===== config.mk =====
export PLATFORM = asap7
export DESIGN_NAME = dff_register_arbiter
export DESIGN_NICKNAME = d
export VERILOG_FILES = /design/src/rtl/dff_register_arbiter.sv
export SDC_FILE = /design/constraint.sdc
export NUM_CORES = 1
export LEC_CHECK = 0
export BUFFER_PORTS_ARGS = -buffer_cell BUFx2_ASAP7_75t_R
export CAP_MARGIN = 10
export CORE_MARGIN = 2
export CORE_UTILIZATION = 55
export CORNER = BC
export CTS_BUF_LIST = BUFx4_ASAP7_75t_R
export CTS_CLUSTER_SIZE = 24
export DETAILED_ROUTE_END_ITERATION = 8
export GPL_ROUTABILITY_DRIVEN = 0
export GPL_TIMING_DRIVEN = 1
export PLACE_DENSITY = 0.81
export SLEW_MARGIN = 20
export SYNTH_ARGS = -nofsm -noshare
export SYNTH_HDL_FRONTEND = slang
export SYNTH_SLANG_ARGS = --single-unit

===== constraint.sdc =====
# times in ps, capacitances in fF
create_clock -name input_clock1_1 -period 550 [get_ports input_clock1_1]
set_clock_uncertainty 10 [all_clocks]
set_input_delay 82.5 -clock input_clock1_1 [delete_from_list [all_inputs] [get_ports input_clock1_1]]
set_output_delay 82.5 -clock input_clock1_1 [all_outputs]
set_load 3 [all_outputs]

===== src/rtl/dff_register_arbiter.sv =====
// Round-robin arbiter guarding a shared DFF register bank: grant, settle HOLD_CYCLES, write, ack, wait for release.
// Grant appears 1 edge after request; q/ack update HOLD_CYCLES edges after the request is sampled; all outputs are flops.
module dff_register_arbiter #(
  parameter int NUM_REQ     = 4,
  parameter int DATA_WIDTH  = 4,
  parameter int HOLD_CYCLES = 2,
  localparam int OW = (NUM_REQ > 1) ? $clog2(NUM_REQ) : 1
) (
  input  logic                          input_clock1_1,
  input  logic                          input_reset_n,
  input  logic [NUM_REQ-1:0]            input_req,
  input  logic [NUM_REQ*DATA_WIDTH-1:0] input_data,
  output logic [NUM_REQ-1:0]            output_grant,
  output logic [NUM_REQ-1:0]            output_ack,
  output logic [DATA_WIDTH-1:0]         output_q,
  output logic [DATA_WIDTH-1:0]         output_qn,
  output logic                          output_busy,
  output logic [OW-1:0]                 output_owner
);

  typedef enum logic [1:0] {
    ST_IDLE    = 2'd0,
    ST_GRANT   = 2'd1,
    ST_WRITE   = 2'd2,
    ST_RELEASE = 2'd3
  } state_t;

  state_t                r_state;
  logic [3:0]            r_cnt;
  logic [OW-1:0]         r_owner;
  logic [OW-1:0]         r_last_owner;
  logic [NUM_REQ-1:0]    r_grant;
  logic [NUM_REQ-1:0]    r_ack;
  logic [DATA_WIDTH-1:0] r_q;
  logic [DATA_WIDTH-1:0] r_qn;
  logic                  r_busy;

  logic                  w_any;
  logic [OW-1:0]         w_sel;
  logic [NUM_REQ-1:0]    w_sel_oh;
  logic [NUM_REQ-1:0]    w_owner_oh;
  logic                  w_owner_req;
  logic [DATA_WIDTH-1:0] w_slices [NUM_REQ];

  // Scan starts just past the last owner, so a freshly served or aborted requester goes to the back.
  always_comb begin
    w_any = 1'b0;
    w_sel = '0;
    for (int k = 1; k <= NUM_REQ; k++) begin
      int idx;
      idx = (int'(r_last_owner) + k) % NUM_REQ;
      if (!w_any && input_req[OW'(idx)]) begin
        w_any = 1'b1;
        w_sel = OW'(idx);
      end
    end
  end

  always_comb begin
    for (int i = 0; i < NUM_REQ; i++) begin
      w_slices[i] = input_data[i*DATA_WIDTH +: DATA_WIDTH];
    end
  end

  assign w_sel_oh    = NUM_REQ'(1) << w_sel;
  assign w_owner_oh  = NUM_REQ'(1) << r_owner;
  assign w_owner_req = input_req[r_owner];

  always_ff @(posedge input_clock1_1 or negedge input_reset_n) begin
    if (!input_reset_n) begin
      r_state      <= ST_IDLE;
      r_cnt        <= '0;
      r_owner      <= '0;
      r_last_owner <= OW'(NUM_REQ - 1);
      r_grant      <= '0;
      r_ack        <= '0;
      r_q          <= '0;
      r_qn         <= '1;
      r_busy       <= 1'b0;
    end else begin
      case (r_state)
        ST_IDLE: begin
          if (w_any) begin
            r_owner      <= w_sel;
            r_last_owner <= w_sel;
            r_grant      <= w_sel_oh;
            r_cnt        <= '0;
            r_busy       <= 1'b1;
            r_state      <= ST_GRANT;
          end
        end
        ST_GRANT: begin
          if (!w_owner_req) begin
            r_grant <= '0;
            r_busy  <= 1'b0;
            r_state <= ST_IDLE;
          end else if (r_cnt == 4'(HOLD_CYCLES - 1)) begin
            r_q     <= w_slices[r_owner];
            r_qn    <= ~w_slices[r_owner];
            r_ack   <= w_owner_oh;
            r_state <= ST_WRITE;
          end else begin
            r_cnt <= r_cnt + 4'd1;
          end
        end
        ST_WRITE: begin
          r_ack   <= '0;
          r_grant <= '0;
          r_state <= ST_RELEASE;
        end
        ST_RELEASE: begin
          // Other requesters wait until the owner lets go; no re-arbitration from here.
          if (!w_owner_req) begin
            r_busy  <= 1'b0;
            r_state <= ST_IDLE;
          end
        end
        default: begin
          r_state <= ST_IDLE;
        end
      endcase
    end
  end

  assign output_grant = r_grant;
  assign output_ack   = r_ack;
  assign output_q     = r_q;
  assign output_qn    = r_qn;
  assign output_busy  = r_busy;
  assign output_owner = r_owner;

endmodule


==> results.json, run 1 <==
{
  "relSlewSlack": 0.6103,
  "synth-seq-cells": 27,
  "synth_cell_types": 31,
  "netlist_instances": 189,
  "setup_tns_ps": 0,
  "worst_pin_slew_ps": 124.7,
  "cts_made_buffers": 3,
  "die_h_um": 10.72,
  "yosysSeqAreaShare": 0.4120,
  "vdd_ir_drop_max_mv": 2.725,
  "intPower_mw": 0.2515,
  "grt_first_pass_wirelength_um": 753,
  "syn2layout_area_growth_pct": 20.07,
  "crit_path_max_fanout": 23,
  "cts_setup_buffers": 0,
  "p_seq_frac": 0.340,
  "num_rows": 24,
  "viasPerCell": 6.074,
  "coreArea_um2": 43.04,
  "clk_pin_slew_worst_paths_ps": 20,
  "worstSetupStartpointType": "flop",
  "leakage_nw": 13.92,
  "grt_max_degree": 28,
  "die-area_um2": 114.9,
  "clock_latency_ps": 41,
  "die_w_um": 10.72,
  "timing.final.crit_share": 0.5252,
  "cts_htree_levels": 1,
  "clockBufferDepth": 2,
  "power_density_nw_per_um2": 15000,
  "ys_top_cells_by_area": "DFFASRHQNx1, INVx1, OA211x2",
  "fmax_mhz": 3462,
  "status": "completed",
  "postCtsHoldBufs": 0,
  "overflow": 0,
  "m4_length_um": 36,
  "dp_hpwl_um": 380.9,
  "drc": 0,
  "vias": 1810,
  "cts_tree": "built",
  "floorplan.initialDensity": 0.5772,
  "crit_arrival_ps": 307,
  "synth_most_common_cell": "INVx1",
  "critPathKind": "flop to flop",
  "ant_nets": 0,
  "top_level_ports": 41,
  "synth_common_cells": "INVx1, DFFASRHQNx1, NAND2x1",
  "first_global_vias": 1667,
  "p_sw_mw": 0.1959,
  "syn_area_um2": 24.84,
  "hold_class": "flop to flop",
  "first_iter_violations": 32,
  "power_mw": 0.4475,
  "yosysTopAreaCell": "DFFASRHQNx1",
  "min_period_ps": 288.9,
  "maxCapViolCount": 0,
  "nNetsFinal": 273,
  "drive_above_1_share": 0.3600,
  "cts-resized-gates": 0,
  "switching_share": 0.4379,
  "diodes": 0,
  "required_ps": 568,
  "clock-sinks": 27,
  "ys_async_sr_fraction": 1.000,
  "port_buffers": 40,
  "rsz0062_at_grt": "false",
  "cp-end-kind": "flop",
  "finalHoldViolCount": 0,
  "synth_top_area_share": 0.4120,
  "root_buffer": "BUFx4",
  "wl_m3_um": 217,
  "finalWirelength_um": 463,
  "wl_per_cell_um": 1.554,
  "m2Wirelength_um": 162,
  "avgSynthCellArea_um2": 0.1314,
  "drt_first_pass_iters": 3,
  "synth_top_flop_cell": "DFFASRHQNx1",
  "grtUsageTotal": 0.05076,
  "power.share.clock": 0.086,
  "setup_viol": 0,
  "slew_violations": 0,
  "ys_warn_count": 1,
  "combPwrFrac": 0.574
}
flip-flops by register name, indices dropped and copies added (netlist names):
signal        flops
output_busy       1
output_qn         4
r_last_owner      2
output_q          4
output_grant      4
output_ack        4
output_owner      2
r_cnt             4
r_state           2
layout make-up:
| class | count | area (um^2) |
|---|---|---|
| clock buffer | 4 | 0.4082 |
| fill | 254 | 13.21 |
| inverter | 40 | 1.808 |
| multi-input combinational | 112 | 11.88 |
| sequential | 27 | 10.24 |
| tap | 48 | 1.400 |
| tie | 27 | 1.181 |
| timing repair buffer | 40 | 2.916 |
logic make-up (layout without fill, tap and decap cells):
kind of cell           count (synthesis)  count (layout)  share of synthesized area
buffers and inverters                 49              84                     0.1080
flip-flops                            27              27                     0.4120
AO/OA/AOI/OAI                         55              55                     0.2694
AND/OR/NAND/NOR                       57              57                     0.2089
other                                  1              27                   0.001761
worst max-delay path, cell delays in order, from the launching register on:
cell and delay (ps):
DFFASRHQNx1 91, NAND2x1 29, OA211x2 27, NOR3x1 30, NAND2x1 51, OA211x2 32
final timing paths:
| kind | start | end | cells after the start | slack, ps |
|---|---|---|---|---|
| max reg2reg | output_owner[0] | output_ack[0] | 5 | 261 |
| max in group asynchronous | input_reset_n | r_last_owner[0] | 1 | 443 |
| min reg2reg | output_busy | output_busy | 1 | 29 |
| min | output_busy | output_busy | 1 | 29 |
| min in group asynchronous | input_reset_n | output_q[0] | 1 | 42 |
| max | output_owner[0] | output_ack[0] | 5 | 261 |
cell usage in the layout (no fill, tap or decap), types with 8 or more instances in the layout:
cell	n
AND2x2	11
OA211x2	11
TIEHIx1	27
NAND2x1	13
INVx1	37
AO21x1	11
AND4x1	8
BUFx2	40
DFFASRHQNx1	27
per-layer routing:
metal	global-route usage	share of wire	up-vias
M2	0.1044	0.35	962
M5	0.02949	0.10	0
M7	0	0	-
M3	0.1007	0.47	92
M1	-	-	723
M6	0	0	0
M4	0.01361	0.078	33
power by group through the flow:
stage | combinational [mW] | sequential [mW] | clock [mW]
after detailed placement | 0.258 | 0.155 | 0
after global placement | 0.257 | 0.154 | 0
after CTS | 0.258 | 0.152 | 0.0393
after global routing | 0.269 | 0.155 | 0.0416
after floorplan | 0.242 | 0.138 | 0
final | 0.257 | 0.152 | 0.0384
through the flow:
| stage | utilization | hold slack (ps) | setup WS (ps) | instances | instance area, um^2 |
|---|---|---|---|---|---|
| 3_3_place_gp | 0.6836 | 28.51 | 269.9 | 294 | 29.42 |
| 5_1_grt | 0.6931 | 29.70 | 253.8 | 298 | 29.83 |
| 2_1_floorplan | - | 27.05 | 325.6 | 215 | 25.98 |
| 3_5_place_dp | 0.6836 | 28.77 | 265.4 | 294 | 29.42 |
| 6_report | 0.6931 | 29.05 | 261.1 | 298 | 29.83 |
| 4_1_cts | 0.6931 | 28.91 | 264.6 | 298 | 29.83 |
(Power assumes the default switching activity.)
==> run 2: changes to the inputs <==
--- a/config.mk
+++ b/config.mk
@@ -8,14 +8,14 @@
 export BUFFER_PORTS_ARGS = -buffer_cell BUFx2_ASAP7_75t_R
 export CAP_MARGIN = 10
 export CORE_MARGIN = 2
-export CORE_UTILIZATION = 55
+export CORE_UTILIZATION = 51
 export CORNER = BC
 export CTS_BUF_LIST = BUFx4_ASAP7_75t_R
 export CTS_CLUSTER_SIZE = 24
 export DETAILED_ROUTE_END_ITERATION = 8
 export GPL_ROUTABILITY_DRIVEN = 0
 export GPL_TIMING_DRIVEN = 1
-export PLACE_DENSITY = 0.81
+export PLACE_DENSITY = 0.79
 export SLEW_MARGIN = 20
 export SYNTH_ARGS = -nofsm -noshare
 export SYNTH_HDL_FRONTEND = slang
==> constraint.sdc (replaced) <==
# times in ps, capacitances in fF
create_clock -name input_clock1_1 -period 237 [get_ports input_clock1_1]
set_clock_uncertainty 10 [all_clocks]
set_input_delay 35.55 -clock input_clock1_1 [delete_from_list [all_inputs] [get_ports input_clock1_1]]
set_output_delay 35.55 -clock input_clock1_1 [all_outputs]
set_load 3 [all_outputs]
==> results.json, run 2 (synthesis results as in run 1) <==
{
  "maxCapViolCount": 0,
  "cpPeakStageDelay_ps": 60,
  "final_common_cell": "BUFx2",
  "wl_m3_um": 214,
  "power_mw": 1.051,
  "crit_arrival_ps": 172,
  "setup_tns_ps": 0,
  "drt_first_pass_iters": 2,
  "coreArea_um2": 46.66,
  "vias": 1835,
  "cts_htree_levels": 1,
  "finalHoldViolCount": 0,
  "setup_viol": 0,
  "drive_above_1_share": 0.3701,
  "drc": 0,
  "critPathKind": "flop to primary output",
  "root_buffer": "BUFx4",
  "worst_path_max_delay_cell": "DFFASRHQNx1",
  "wl_per_cell_um": 1.539,
  "reg2reg_to": "output_ack[0]",
  "status": "completed",
  "top_level_ports": 41,
  "crit_family": "buffers and inverters",
  "rr_worst_depth": 5,
  "first_global_vias": 1630,
  "power_density_nw_per_um2": 34760,
  "cts_tree": "built",
  "cts_made_buffers": 3,
  "grtUsageTotal": 0.04670,
  "timing.final.crit_share": 0.9193,
  "overflow": 0,
  "grt_max_degree": 28,
  "grt_first_pass_wirelength_um": 753,
  "slew_violations": 0,
  "port_buffers": 40,
  "m4_length_um": 35,
  "reg2reg_setup_slack_ps": 19,
  "syn2layout_area_growth_pct": 21.66,
  "cp-end-kind": "primary output",
  "worst_pin_slew_ps": 94.23,
  "cts_setup_buffers": 0,
  "dp_hpwl_um": 389.8,
  "reg2reg_from": "output_owner[0]",
  "clock-sinks": 27,
  "finalWirelength_um": 468,
  "fmax_mhz": 4590,
  "hold_class": "input port to asynchronous set/reset pin",
  "m2Wirelength_um": 175,
  "clockBufferDepth": 2,
  "clk_pin_slew_worst_paths_ps": 20,
  "crit_path_max_fanout": 17,
  "nNetsFinal": 277,
  "min_period_ps": 217.9,
  "die_h_um": 10.98,
  "cp_num_buf_inv": 3,
  "first_iter_violations": 57,
  "relSlewSlack": 0.7055,
  "rsz0062_at_grt": "false",
  "cp.depth": 3,
  "crit_chain": "BUFx3 > INVx2 > BUFx2",
  "die-area_um2": 120.5,
  "ant_nets": 0,
  "required_ps": 191,
  "leakage_nw": 14.17,
  "viasPerCell": 6.036,
  "vdd_ir_drop_max_mv": 6.743,
  "clock_latency_ps": 40,
  "num_rows": 25,
  "diodes": 0,
  "die_w_um": 10.98,
  "final_util": 0.6478,
  "final_cell_mix": "BUFx2, INVx1, DFFASRHQNx1, TIEHIx1, NAND2x1",
  "floorplan.initialDensity": 0.5325,
  "worstSetupStartpointType": "flop"
}
[run 2: changes by cell type in the layout (fill, tap and decap cells not counted)]
| cell | previous run | this run |
|---|---|---|
| BUFx2 | 40 | 41 |
| BUFx3 | 0 | 3 |
[run 2: layout make-up]
cell class / count / area (um^2)
clock buffer: 4 / 0.4082
fill: 290 / 16.43
inverter: 40 / 1.808
multi-input combinational: 112 / 11.88
sequential: 27 / 10.24
tap: 50 / 1.458
tie: 27 / 1.181
timing repair buffer: 44 / 3.251
[run 2: power by group]
| group | total, mW | switching (mW) | internal (mW) |
|---|---|---|---|
| Clock | 0.0889 | 0.0483 | 0.0406 |
| Combinational | 0.631 | 0.339 | 0.292 |
| Sequential | 0.330 | 0.0703 | 0.260 |
[run 2: metrics by stage]
stage	cell area [um^2]	hold slack, ps	worst slack, ps	cells
floorplan	25.98	-0.2417	40.50	215
global placement	29.74	28.52	26.56	299
detailed placement	29.74	28.77	23.05	299
CTS	30.22	7.672	18.54	304
global route	30.22	8.860	12.00	304
finish	30.22	6.563	19.12	304
[run 2: layer usage]
layer	track usage	part of all wire	vias to the layer above
M7	0	0	-
M6	0	0	0
M5	0.02631	0.092	0
M4	0.01214	0.075	40
M3	0.08795	0.46	120
M2	0.1021	0.37	944
M1	-	-	731
[run 2: how the worst max path moves through the flow]
stage                     from  slack (ps)               to
3_3_place_gp   output_owner[0]          27    output_ack[0]
4_1_cts        output_owner[0]          19  output_owner[0]
5_1_grt        output_owner[0]          12    output_ack[0]
2_1_floorplan  output_owner[0]          40      output_q[0]
6_report       output_owner[0]          19  output_owner[0]
3_5_place_dp   output_owner[0]          23    output_ack[0]
[run 2: what timing repair did]
item	CTS	global route
gates resized for setup	0	0
hold buffers	1	0
endpoints found under the hold margin	19	0
